**src/rtl/rx_cmd_pkg.sv**
```systemverilog
// rx_cmd_pkg: shared definitions for the UART command parser.
//   - opcode byte constants recognised in IDLE
//   - CMD_OP encodings presented on the command interface
//   - parser FSM state type
package rx_cmd_pkg;

  localparam logic [7:0] OPC_WR      = 8'hAA;  // reg write : addr, data
  localparam logic [7:0] OPC_RD      = 8'hBB;  // reg read  : addr
  localparam logic [7:0] OPC_ALU     = 8'hCC;  // ALU       : opA, opB, fun
  localparam logic [7:0] OPC_ALU_NOP = 8'hDD;  // ALU       : fun only

  typedef enum logic [1:0] {
    OP_WR      = 2'd0,
    OP_RD      = 2'd1,
    OP_ALU     = 2'd2,
    OP_ALU_NOP = 2'd3
  } cmd_op_e;

  typedef enum logic [2:0] {
    IDLE    = 3'd0,
    WR_ADDR = 3'd1,
    WR_DATA = 3'd2,
    RD_ADDR = 3'd3,
    ALU_OPA = 3'd4,
    ALU_OPB = 3'd5,
    ALU_FUN = 3'd6,
    ISSUE   = 3'd7
  } state_e;

endpackage

```
**src/rtl/rx_err_counter.sv**
```systemverilog
// rx_err_counter: saturating event counter.
//   clk   : clock, rising edge
//   rst_n : asynchronous active-low reset, clears the count
//   inc   : count one event this cycle
//   cnt   : current count, sticks at all-ones instead of wrapping
module rx_err_counter #(
  parameter int CNT_W = 8
) (
  input  logic             clk,
  input  logic             rst_n,
  input  logic             inc,
  output logic [CNT_W-1:0] cnt
);

  always_ff @(posedge clk or negedge rst_n) begin
    if (!rst_n)
      cnt <= '0;
    else if (inc && (cnt != {CNT_W{1'b1}}))
      cnt <= cnt + CNT_W'(1);
  end

endmodule

```
**src/rtl/rx_cmd_parser.sv**
```systemverilog
// rx_cmd_parser: turns a stream of UART bytes into register / ALU commands.
//   CLK, RST          : clock (rising edge) and asynchronous active-low reset
//   RX_P_DATA/RX_D_VLD: received byte and its one-cycle valid strobe
//   PAR_ERR, STP_ERR  : receiver error flags qualifying the current byte
//   CMD_VALID/READY   : command handshake; fields held while VALID && !READY
//   CMD_OP            : 0 write, 1 read, 2 ALU with operands, 3 ALU no operands
//   CMD_ADDR/WDATA/OPA/OPB/FUN : command fields, untouched when unused
//   FRM_ERR           : one-cycle pulse per aborted or dropped byte
//   ERR_CNT           : saturating count of FRM_ERR pulses
module rx_cmd_parser
  import rx_cmd_pkg::*;
#(
  parameter int DATA_WIDTH = 8,
  parameter int ADDR_WIDTH = 4,
  parameter int FUN_WIDTH  = 4
) (
  input  logic                  CLK,
  input  logic                  RST,
  input  logic [DATA_WIDTH-1:0] RX_P_DATA,
  input  logic                  RX_D_VLD,
  input  logic                  PAR_ERR,
  input  logic                  STP_ERR,
  output logic                  CMD_VALID,
  input  logic                  CMD_READY,
  output logic [1:0]            CMD_OP,
  output logic [ADDR_WIDTH-1:0] CMD_ADDR,
  output logic [DATA_WIDTH-1:0] CMD_WDATA,
  output logic [DATA_WIDTH-1:0] CMD_OPA,
  output logic [DATA_WIDTH-1:0] CMD_OPB,
  output logic [FUN_WIDTH-1:0]  CMD_FUN,
  output logic                  FRM_ERR,
  output logic [7:0]            ERR_CNT
);

  state_e  state, state_d;
  cmd_op_e op_q, op_d;
  logic    frm_err_d;
  logic    ld_op, ld_addr, ld_wdata, ld_opa, ld_opb, ld_fun;
  logic    good, bad;

  // A byte is usable only when the receiver reports it clean.
  assign good = RX_D_VLD && !PAR_ERR && !STP_ERR;
  assign bad  = RX_D_VLD && (PAR_ERR || STP_ERR);

  // ------------------------------------------------------------------
  // State register
  // ------------------------------------------------------------------
  always_ff @(posedge CLK or negedge RST) begin
    if (!RST) begin
      state   <= IDLE;
      FRM_ERR <= 1'b0;
    end else begin
      state   <= state_d;
      FRM_ERR <= frm_err_d;
    end
  end

  // ------------------------------------------------------------------
  // Next state, field load enables and error pulse request
  // ------------------------------------------------------------------
  always_comb begin
    state_d   = state;
    op_d      = op_q;
    frm_err_d = 1'b0;
    ld_op     = 1'b0;
    ld_addr   = 1'b0;
    ld_wdata  = 1'b0;
    ld_opa    = 1'b0;
    ld_opb    = 1'b0;
    ld_fun    = 1'b0;

    case (state)
      IDLE: begin
        if (good) begin
          ld_op = 1'b1;
          if (RX_P_DATA == DATA_WIDTH'(OPC_WR)) begin
            op_d    = OP_WR;
            state_d = WR_ADDR;
          end else if (RX_P_DATA == DATA_WIDTH'(OPC_RD)) begin
            op_d    = OP_RD;
            state_d = RD_ADDR;
          end else if (RX_P_DATA == DATA_WIDTH'(OPC_ALU)) begin
            op_d    = OP_ALU;
            state_d = ALU_OPA;
          end else if (RX_P_DATA == DATA_WIDTH'(OPC_ALU_NOP)) begin
            op_d    = OP_ALU_NOP;
            state_d = ALU_FUN;
          end else begin
            // Unknown opcode: the previous CMD_OP stays as it was.
            ld_op     = 1'b0;
            frm_err_d = 1'b1;
          end
        end else if (bad) begin
          frm_err_d = 1'b1;
        end
      end

      WR_ADDR: begin
        if (bad) begin
          frm_err_d = 1'b1;
          state_d   = IDLE;
        end else if (good) begin
          ld_addr = 1'b1;
          state_d = WR_DATA;
        end
      end

      WR_DATA: begin
        if (bad) begin
          frm_err_d = 1'b1;
          state_d   = IDLE;
        end else if (good) begin
          ld_wdata = 1'b1;
          state_d  = ISSUE;
        end
      end

      RD_ADDR: begin
        if (bad) begin
          frm_err_d = 1'b1;
          state_d   = IDLE;
        end else if (good) begin
          ld_addr = 1'b1;
          state_d = ISSUE;
        end
      end

      ALU_OPA: begin
        if (bad) begin
          frm_err_d = 1'b1;
          state_d   = IDLE;
        end else if (good) begin
          ld_opa  = 1'b1;
          state_d = ALU_OPB;
        end
      end

      ALU_OPB: begin
        if (bad) begin
          frm_err_d = 1'b1;
          state_d   = IDLE;
        end else if (good) begin
          ld_opb  = 1'b1;
          state_d = ALU_FUN;
        end
      end

      ALU_FUN: begin
        if (bad) begin
          frm_err_d = 1'b1;
          state_d   = IDLE;
        end else if (good) begin
          ld_fun  = 1'b1;
          state_d = ISSUE;
        end
      end

      ISSUE: begin
        // Any byte arriving while a command is pending is an overrun,
        // clean or not, and never touches the held fields.
        if (RX_D_VLD)
          frm_err_d = 1'b1;
        if (CMD_READY)
          state_d = IDLE;
      end

      default: state_d = IDLE;
    endcase
  end

  // ------------------------------------------------------------------
  // Command field registers; only the field named by the current byte
  // position is loaded, everything else keeps its last value.
  // ------------------------------------------------------------------
  always_ff @(posedge CLK or negedge RST) begin
    if (!RST) begin
      op_q      <= OP_WR;
      CMD_ADDR  <= '0;
      CMD_WDATA <= '0;
      CMD_OPA   <= '0;
      CMD_OPB   <= '0;
      CMD_FUN   <= '0;
    end else begin
      if (ld_op)    op_q      <= op_d;
      if (ld_addr)  CMD_ADDR  <= RX_P_DATA[ADDR_WIDTH-1:0];
      if (ld_wdata) CMD_WDATA <= RX_P_DATA;
      if (ld_opa)   CMD_OPA   <= RX_P_DATA;
      if (ld_opb)   CMD_OPB   <= RX_P_DATA;
      if (ld_fun)   CMD_FUN   <= RX_P_DATA[FUN_WIDTH-1:0];
    end
  end

  assign CMD_OP    = op_q;
  assign CMD_VALID = (state == ISSUE);

  rx_err_counter #(
    .CNT_W (8)
  ) u_err_cnt (
    .clk   (CLK),
    .rst_n (RST),
    .inc   (FRM_ERR),
    .cnt   (ERR_CNT)
  );

endmodule

```
**config.mk**
```make
export PLATFORM = ihp-sg13g2
export DESIGN_NAME = rx_cmd_parser
export DESIGN_NICKNAME = d
export VERILOG_FILES = /design/src/rtl/rx_cmd_pkg.sv /design/src/rtl/rx_err_counter.sv /design/src/rtl/rx_cmd_parser.sv
export SDC_FILE = /design/constraint.sdc
export NUM_CORES = 1
export LEC_CHECK = 0
export BUFFER_PORTS_ARGS = -buffer_cell sg13g2_buf_2
export CAP_MARGIN = 40
export CELL_PAD_IN_SITES_DETAIL_PLACEMENT = 2
export CELL_PAD_IN_SITES_GLOBAL_PLACEMENT = 2
export CORE_ASPECT_RATIO = 1.1
export CORE_MARGIN = 20
export CORE_UTILIZATION = 33
export DETAILED_ROUTE_END_ITERATION = 8
export HOLD_SLACK_MARGIN = 0.05
export PLACE_DENSITY = 0.89
export SYNTH_ARGS = -nofsm -noshare
export SYNTH_HDL_FRONTEND = slang
export SYNTH_SLANG_ARGS = --single-unit
```
**constraint.sdc**
```tcl
create_clock -name CLK -period 1 [get_ports CLK]
set_clock_uncertainty 0.05 [all_clocks]
set_input_delay 0.1 -clock CLK [delete_from_list [all_inputs] [get_ports CLK]]
set_output_delay 0.1 -clock CLK [all_outputs]
set_load 0.005 [all_outputs]
```
==> results of run 1 <==
-- power breakdown --
part           total, µW  internal [µW]  switching (µW)
Sequential          3670           3410             262
Combinational       1620            929             691
Clock                809            393             416
Total               6100           4730            1370
-- worst max-delay path, stage by stage (launching register included) --
cell and delay (ns):
dfrbpq_2 0.22, buf_1 0.12, buf_1 0.12, nor2b_2 0.04, buf_2 0.08, nand2_2 0.04, buf_8 0.09, mux2_1 0.16
-- sequential cells by signal (all words and copies together) (netlist names) --
name	cells
CMD_OP	2
CMD_WDATA	8
CMD_FUN	4
CMD_OPA	8
CMD_OPB	8
u_err_cnt.cnt	8
CMD_ADDR	4
state	3
FRM_ERR	1
-- area by class of cell --
cell class                      instances  area share, %
Clock inverter                          2          0.222
Sequential cell                        46           46.0
Clock buffer                           14           3.40
Inverter                                5          0.555
Multi-Input combinational cell        115           29.8
Timing Repair Buffer                  105           20.0
-- layout by cell type, fill, tap and decap left out, drive strengths merged --
cell / instances
o21ai: 9
mux2: 34
or3: 2
a21o: 1
dlygate4sd3: 1
xnor2: 2
nor2b: 6
dfrbpq: 46
inv: 7
nand3: 4
a21oi: 9
a22oi: 3
nor3: 5
buf: 118
or2: 1
nand2b: 1
or4: 2
and3: 3
nand4: 2
nor2: 12
nand2: 11
xor2: 3
and2: 5
-- cell families (layout without fill, tap and decap cells) --
logic type / count (synthesis) / after routing / synth area share, %
xor gates and xnor gates: 5 / 5 / 1.92
buffers and inverters: 11 / 126 / 3.17
DFF: 46 / 46 / 59.7
and+or+nand+nor: 54 / 54 / 13.4
AOI/OAI and AO/OA: 22 / 22 / 5.52
muxes: 34 / 34 / 16.3
-- through the flow --
| stage | util [%] | total power [µW] |
|---|---|---|
| 2_1_floorplan | - | 4390 |
| 4_1_cts | 45.0 | 6130 |
| 6_report | 45.6 | 6100 |
| 3_5_place_dp | 42.2 | 5190 |
| 5_1_grt | 45.6 | 6400 |
| 3_3_place_gp | 42.2 | 5110 |
-- timing repair --
item                                   in CTS  in global routing
gates resized for setup                    11                 10
endpoints found under the hold margin       3                  0
setup buffers                               7                  2
cloned                                      0                  0
hold buffers                                1                  0
pin swaps                                   4                  7
setup endpoints to repair                  18                 42
-- routing by layer --
| layer | track usage [%] | wire, µm | vias up |
|---|---|---|---|
| Metal4 | 0 | 54 | 0 |
| Metal5 | 0 | 0 | - |
| Metal3 | 8.30 | 3580 | 11 |
| Metal1 | - | - | 866 |
| Metal2 | 14.0 | 4900 | 743 |
-- worst min path at each step --
stage	to	slack, ns	depth (start not counted)
CTS	CMD_OPB[6]	0.07	1
global placement	CMD_OP[0]	0.24	2
global route	CMD_OPB[6]	0.07	1
floorplan	FRM_ERR	0.13	2
detailed placement	CMD_OP[0]	0.26	2
finish	CMD_OPB[6]	0.07	1
==> impl_metrics.csv, run 1 <==
group,metric,value,unit
status,outcome,"finished, violations left",
status,violations,"setup timing",
yosys,yosysTopAreaCellShare,59.7,%
finish,seq_area,2260,µm²
finish,area_delta_synth_final,30.0,%
floorplanning,rows,28,
route,vias,1620,
floorplanning,pin_count,58,
flow_run,cap_viol_max_count,0,
power,cellLeakagePower,0.388,µW
yosys,synthFlopType,"dfrbpq_1",
placement,place_area,4550,µm²
cts,clk_path_buf_depth,2,
global_route,grt_max_degree,9,
critical_path,rrSetupSlack,-0.02,ns
yosys,ys_types,31,
critical_path,r2r_end,"CMD_WDATA[2]",
critical_path,endpoint,"CMD_WDATA[2]",
floorplanning,taps,0,
sta,drv_fanout,0,
critical_path,rr_worst_depth,7,
cts,tritoncts,"done",
finish,final_nets,296,
route,dr.pass1.iters,4,
cts,cts_buffers,9,
power,p_per_area,1240,nW/µm²
yosys,syn_area_per_cell,22.0,µm²
cts,root_buffer,"buf_4",
sta,grt_setup_unrepaired,"yes",
yosys,synth.most_common_cell,"dfrbpq_1",
critical_path,cp_max_fo,8,
route,routed_via_density,5.64,
yosys,synthesis.instances,172,
placement,io_buffers,57,
route,finalWirelength,8530,µm
route,drtIter0Drc,79,
finish,diodes,0,
sta,worstMarginPinSlew,0.245,ns
critical_path,r2r_start,"state[0]",
finish,final_area,4910,µm²
sta,setup_violations,23,
floorplanning,start_util,35.1,%
hold_path,hp-class,"in2async",
route,antenna_left,0,
global_route,grt_pass1_vias,1843,
global_route,grt.total_usage,5.43,%
cts,numClockSinks,46,
global_route,overflow,0,
cts,cts.clk_slew.worst_paths,0.05,ns
floorplanning,die_height,152,µm
cts,clkLatencyLatePin,0.23,ns
sta,drv_slew,0,
placement,dpl.cell_count,262,
sta,setup_ws,-0.0244,ns
floorplanning,die-width,142,µm
yosys,synth_seq_area_share,59.7,%
yosys,ys_top_cells_by_count,"dfrbpq_1, mux2_1, nor2_1",
global_route,grt_pass1_wl,12900,µm
yosys,syn_nets,186,
critical_path,crit_start,"state[0]",
route,drc_errors,0,
critical_path,cp-end-kind,"register",
finish,finalNonFillerCells,287,
floorplanning,core,10800,µm²
yosys,ys_warn_count,1,
critical_path,arrival,1.09,ns
cts,cts.htree.levels,3,
sta,fin_setup_tns,-0.283,ns
power,ir_drop,0.00587,V
sta,fmax,0.976,GHz
finish,fillers,697,
sta,post-route-period-util,102,%
placement,place.detailed.hpwl,6780,µm
sta,relSlewSlack,90.2,%
route,wire_per_inst,29.7,µm
yosys,synth_top_area_cell,"dfrbpq_1",
placement,dpl_worst_slack,-0.0613,ns
yosys,synth_seq_cells,46,
yosys,ys_top_cells_by_area,"dfrbpq_1, mux2_1, a21oi_1",
critical_path,worstSetupStartpointType,"register",
global_route,antenna_found_initial,0,
placement,gp_congestion,0.494,
sta,period_minus_slack,1.02,ns
finish,multi_input_area,1460,µm²
yosys,syn-cell-area,3780,µm²
critical_path,path_class,"reg2reg",
sta,fin_worst_hold_slack,0.0718,ns
critical_path,worst_ep_required_time,1.06,ns
finish,layout-drive-gt1-share,35.2,%
sta,hold_viol,0,
floorplanning,die_area,21600,µm²
Power figures use the tool's default switching activity.
==> run 2: changes to the inputs <==
--- a/config.mk
+++ b/config.mk
@@ -11,10 +11,10 @@
 export CELL_PAD_IN_SITES_GLOBAL_PLACEMENT = 2
 export CORE_ASPECT_RATIO = 1.1
 export CORE_MARGIN = 20
-export CORE_UTILIZATION = 33
+export CORE_UTILIZATION = 39
 export DETAILED_ROUTE_END_ITERATION = 8
 export HOLD_SLACK_MARGIN = 0.05
-export PLACE_DENSITY = 0.89
+export PLACE_DENSITY = 0.95
 export SYNTH_ARGS = -nofsm -noshare
 export SYNTH_HDL_FRONTEND = slang
 export SYNTH_SLANG_ARGS = --single-unit
==> constraint.sdc (replaced) <==
create_clock -name CLK -period 1.2 [get_ports CLK]
set_clock_uncertainty 0.05 [all_clocks]
set_input_delay 0.12 -clock CLK [delete_from_list [all_inputs] [get_ports CLK]]
set_output_delay 0.12 -clock CLK [all_outputs]
set_load 0.01 [all_outputs]
==> run 2 against run 1 <==
The flow now finishes without violations. First-iteration DRC count grew 48%. Register-to-register slack gained 0.12 ns. Sequential share of layout area grew 3.7 points. Die area shrank 11%.
==> impl_metrics.csv, run 2 (synthesized netlist as in run 1, its figures left out) <==
group,metric,value,unit
placement,place.detailed.hpwl,7010,µm
cts,tritoncts,"done",
floorplanning,die-width,134,µm
hold_path,holdPathStages,3,
power,cellLeakagePower,0.309,µW
critical_path,r2r_end,"state[1]",
floorplanning,die_height,143,µm
finish,final_area,4540,µm²
sta,fin_setup_tns,0,ns
finish,fillers,575,
sta,hold_viol,0,
placement,place_area,4330,µm²
power,power,4960,µW
cts,root_buffer,"buf_4",
power,ir_drop,0.00490,V
critical_path,worst_ep_required_time,1.25,ns
placement,gp_congestion,0.498,
route,vias,1550,
sta,worstMarginPinSlew,0.275,ns
sta,drv_slew,0,
hold_path,hp-class,"in2reg",
critical_path,cp_max_fo,6,
critical_path,worstSetupStartpointType,"primary input",
sta,relSlewSlack,89.0,%
global_route,antenna_found_initial,0,
cts,cts.htree.levels,3,
sta,fmax,0.865,GHz
cts,clk_path_buf_depth,2,
finish,area_delta_synth_final,20.2,%
critical_path,rrSetupSlack,0.10,ns
placement,io_buffers,57,
critical_path,arrival,1.21,ns
sta,setup_violations,0,
critical_path,rr_worst_depth,5,
global_route,grt_pass1_vias,1750,
finish,layout-drive-gt1-share,31.4,%
route,routed_via_density,6.08,
floorplanning,start_util,41.0,%
cts,cts.clk_slew.worst_paths,0.05,ns
global_route,grt_max_degree,9,
hold_path,hold_end,"FRM_ERR",
floorplanning,rows,26,
route,drtIter0Drc,117,
route,wire_per_inst,34.4,µm
finish,final_util,49.3,%
power,p_per_area,1090,nW/µm²
floorplanning,die_area,19200,µm²
critical_path,r2r_start,"state[0]",
finish,diodes,0,
global_route,grt_pass1_wl,13300,µm
finish,final_common_cell,"buf_2",
global_route,overflow,0,
global_route,grt.total_usage,6.59,%
critical_path,cp-end-kind,"register",
critical_path,path_class,"in2reg",
floorplanning,pin_count,58,
sta,grt_setup_unrepaired,"no",
cts,clkLatencyLatePin,0.23,ns
floorplanning,core,9200,µm²
sta,period_minus_slack,1.16,ns
finish,layout_common_cells,"buf_2, dfrbpq_1, mux2_1, buf_1, nor2_1",
route,finalWirelength,8770,µm
flow_run,cap_viol_max_count,0,
route,antenna_left,0,
route,drc_errors,0,
sta,drv_fanout,0,
route,dr.pass1.iters,4,
placement,dpl_worst_slack,0.0696,ns
status,outcome,"finished, final reports clean",
cts,cts_buffers,9,
finish,final_nets,269,
sta,post-route-period-util,96.3,%
floorplanning,taps,0,
cts,numClockSinks,46,
sta,setup_ws,0.0441,ns
hold_path,hp-start,"RX_D_VLD",
run 2: cell types whose count changed in the layout (fill, tap and decap cells not counted), moves of 2 or more:
cell and delta:
nor2_1 +2, a21oi_2 -4, nor2_2 -2, buf_8 -5
nor3_1 +3, buf_2 -3, nor3_2 -3, dlygate4sd3_1 +2
buf_1 -25, a21oi_1 +4
run 2: layout make-up:
| type | count | area, µm² | share of cell area (%) |
|---|---|---|---|
| inverter | 5 | 27.2 | 0.600 |
| sequential | 46 | 2260 | 49.7 |
| timing repair buffer | 78 | 711 | 15.7 |
| clock inverter | 2 | 10.9 | 0.240 |
| clock buffer | 9 | 131 | 2.88 |
| multi-input combinational | 115 | 1400 | 30.9 |
run 2: how the worst max path moves through the flow:
stage | start | to | slack (ns) | cells past startpoint
finish | RX_P_DATA[4] | state[1] | 0.04 | 7
global route | state[1] | CMD_VALID | 0.005 | 3
CTS | RX_P_DATA[4] | state[1] | 0.02 | 7
detailed placement | STP_ERR | CMD_WDATA[7] | 0.07 | 6
global placement | STP_ERR | CMD_WDATA[4] | 0.11 | 6
floorplan | state[1] | state[0] | 0.18 | 6
run 2: timing repair:
item / in CTS / in global routing
endpoints found under the hold margin: 1 / 2
hold buffers: 1 / 2
resized for setup: 0 / 3
setup buffers: 0 / 1
setup endpoints to repair: 0 / 7
run 2: report_power, final:
group	internal, µW	switching [µW]	total, µW
sequential	2840	264	3110
clock	281	335	616
combinational	644	595	1240
run 2: layer usage:
layer   vias to the layer above  routed length (µm)  global-route usage [%]
Metal1                      802                   -                       -
Metal2                      736                5310                    19.1
Metal3                       12                3350                    8.73
Metal4                        0                 103                       0
Metal5                        -                   0                       0
run 2: critical path: stages:
cell	delay [ns]
dlygate4sd3_1	0.36
buf_4	0.09
xor2_1	0.11
or2_1	0.14
or3_1	0.16
and3_2	0.11
o21ai_1	0.10
run 2: stage by stage:
step	instances	hold slack (ns)
final	255	0.0573
after global routing	255	0.0505
after CTS	252	0.0535
after detailed placement	240	0.235
after global placement	240	0.227
after floorplan	172	0.149
==> run 3: changes to the inputs <==
--- a/config.mk
+++ b/config.mk
@@ -10,11 +10,10 @@
 export CELL_PAD_IN_SITES_DETAIL_PLACEMENT = 2
 export CELL_PAD_IN_SITES_GLOBAL_PLACEMENT = 2
 export CORE_ASPECT_RATIO = 1.1
-export CORE_MARGIN = 20
-export CORE_UTILIZATION = 39
+export CORE_UTILIZATION = 37
 export DETAILED_ROUTE_END_ITERATION = 8
 export HOLD_SLACK_MARGIN = 0.05
-export PLACE_DENSITY = 0.95
+export PLACE_DENSITY = 0.94
 export SYNTH_ARGS = -nofsm -noshare
 export SYNTH_HDL_FRONTEND = slang
 export SYNTH_SLANG_ARGS = --single-unit
==> constraint.sdc (replaced) <==
create_clock -name CLK -period 1.3 [get_ports CLK]
set_clock_uncertainty 0.05 [all_clocks]
set_input_delay 0.13 -clock CLK [delete_from_list [all_inputs] [get_ports CLK]]
set_output_delay 0.13 -clock CLK [all_outputs]
set_load 0.01 [all_outputs]
==> run 3 against run 2 <==
Final cell count fell by 0.78%. First-iteration DRC count fell by 19%. Global-route usage rose by 0.25 points. Via count rose by 0.26%. Sequential cell count did not move. Total power fell by 7.7%. Core utilization fell by 3.2 points. Largest cell class unchanged.
==> impl_metrics.csv, run 3 (synthesized netlist as in run 1, its figures left out) <==
group,metric,value,unit
finish,seq_area,2250,µm²
critical_path,path_class,"in2reg",
placement,io_buffers,57,
cts,cts.htree.levels,3,
critical_path,cp-end-kind,"register",
global_route,grt.total_usage,6.84,%
sta,hold_viol,0,
floorplanning,core,9800,µm²
route,finalWirelength,8750,µm
finish,multi_input_area,1400,µm²
hold_path,holdPathStages,2,
sta,setup_violations,0,
global_route,overflow,0,
sta,grt_setup_unrepaired,"no",
finish,finalNonFillerCells,253,
flow_run,cap_viol_max_count,0,
global_route,grt_pass1_vias,1765,
power,cellLeakagePower,0.351,µW
floorplanning,rows,27,
cts,root_buffer,"buf_4",
sta,drv_slew,0,
cts,clk_path_buf_depth,2,
floorplanning,die_height,141,µm
floorplanning,start_util,38.5,%
placement,gp_congestion,0.488,
sta,period_minus_slack,1.23,ns
global_route,grt_max_degree,9,
route,wire_per_inst,34.6,µm
finish,final_common_cell,"buf_2",
placement,place.detailed.hpwl,6670,µm
global_route,grt_pass1_wl,13500,µm
placement,dpl.cell_count,238,
finish,final_util,46.1,%
finish,fillers,612,
finish,diodes,0,
floorplanning,die_area,18500,µm²
critical_path,worst_ep_required_time,1.36,ns
route,dr.pass1.iters,4,
route,drtIter0Drc,95,
floorplanning,pin_count,58,
sta,drv_fanout,0,
route,vias,1554,
floorplanning,die-width,131,µm
sta,fin_setup_tns,0,ns
sta,worstMarginPinSlew,0.284,ns
placement,place_area,4310,µm²
sta,fmax,0.815,GHz
route,antenna_left,0,
critical_path,arrival,1.29,ns
sta,relSlewSlack,88.7,%
finish,layout-drive-gt1-share,30.0,%
finish,area_delta_synth_final,19.8,%
cts,cts_setup_buffers,0,
power,ir_drop,0.00846,V
finish,final_area,4520,µm²
cts,tritoncts,"done",
finish,layout_common_cells,"buf_2, dfrbpq_1, mux2_1, buf_1, nor2_1",
critical_path,worstSetupStartpointType,"primary input",
global_route,antenna_found_initial,0,
critical_path,cp_max_fo,5,
sta,post-route-period-util,94.4,%
power,p_per_area,1010,nW/µm²
route,drc_errors,0,
floorplanning,taps,0,
hold_path,hp-class,"in2reg",
cts,cts_buffers,9,
status,outcome,"finished, final reports clean",
cts,numClockSinks,46,
sta,fin_worst_hold_slack,0.0717,ns
route,routed_via_density,6.14,
finish,final_nets,267,
cts,cts.clk_slew.worst_paths,0.05,ns
critical_path,rr_worst_depth,5,
cts,clkLatencyLatePin,0.23,ns
-- run 3: cell types whose count changed in the layout (fill, tap and decap cells not counted), sizes merged --
cell	previous run	this run
buf	84	81
dlygate4sd3	3	4
-- run 3: final cells by class --
| cell class | count | area share [%] |
|---|---|---|
| multi-input combinational | 115 | 31.0 |
| clock buffer | 9 | 2.89 |
| timing repair buffer | 76 | 15.4 |
| inverter | 5 | 0.602 |
| clock inverter | 2 | 0.241 |
| sequential | 46 | 49.8 |
-- run 3: through the flow --
step | total power (µW) | setup slack, ns
after floorplan | 3460 | 0.276
after global placement | 3940 | 0.207
after detailed placement | 4030 | 0.158
after CTS | 4610 | 0.109
after global routing | 4810 | 0.0348
final | 4580 | 0.0730
-- run 3: worst max-delay path, stage by stage --
cell and delay, ns:
dlygate4sd3_1 0.37, buf_2 0.10, nor2_1 0.09, a22oi_1 0.18
nor3_1 0.22, a21oi_1 0.13, nor2_1 0.08
-- run 3: path summary, 6_finish.rpt --
path                                   from          endpoint  slack (ns)
max in group asynchronous               RST       CMD_ADDR[3]        0.66
min reg2reg                       CMD_OP[1]         CMD_OP[1]        0.26
min                            RX_P_DATA[5]        CMD_OPB[5]        0.07
min in group asynchronous               RST        CMD_OPA[7]        0.08
max reg2reg                u_err_cnt.cnt[1]  u_err_cnt.cnt[3]        0.19
max                            RX_P_DATA[6]         CMD_OP[0]        0.07
-- run 3: power breakdown --
part,internal [µW],switching (µW)
clock network,259,315
logic,590,539
registers,2620,260
-- run 3: metal layers --
| metal | routed length [µm] | track usage, % | part of all wire (%) |
|---|---|---|---|
| Metal2 | 5260 | 19.9 | 60 |
| Metal4 | 92 | 0 | 1.1 |
| Metal5 | 0 | 0 | 0 |
| Metal3 | 3400 | 8.99 | 39 |
-- run 3: timing repair --
item,in CTS,in global routing
endpoints found under the hold margin,1,3
hold buffers,1,3
gates resized for setup,0,0
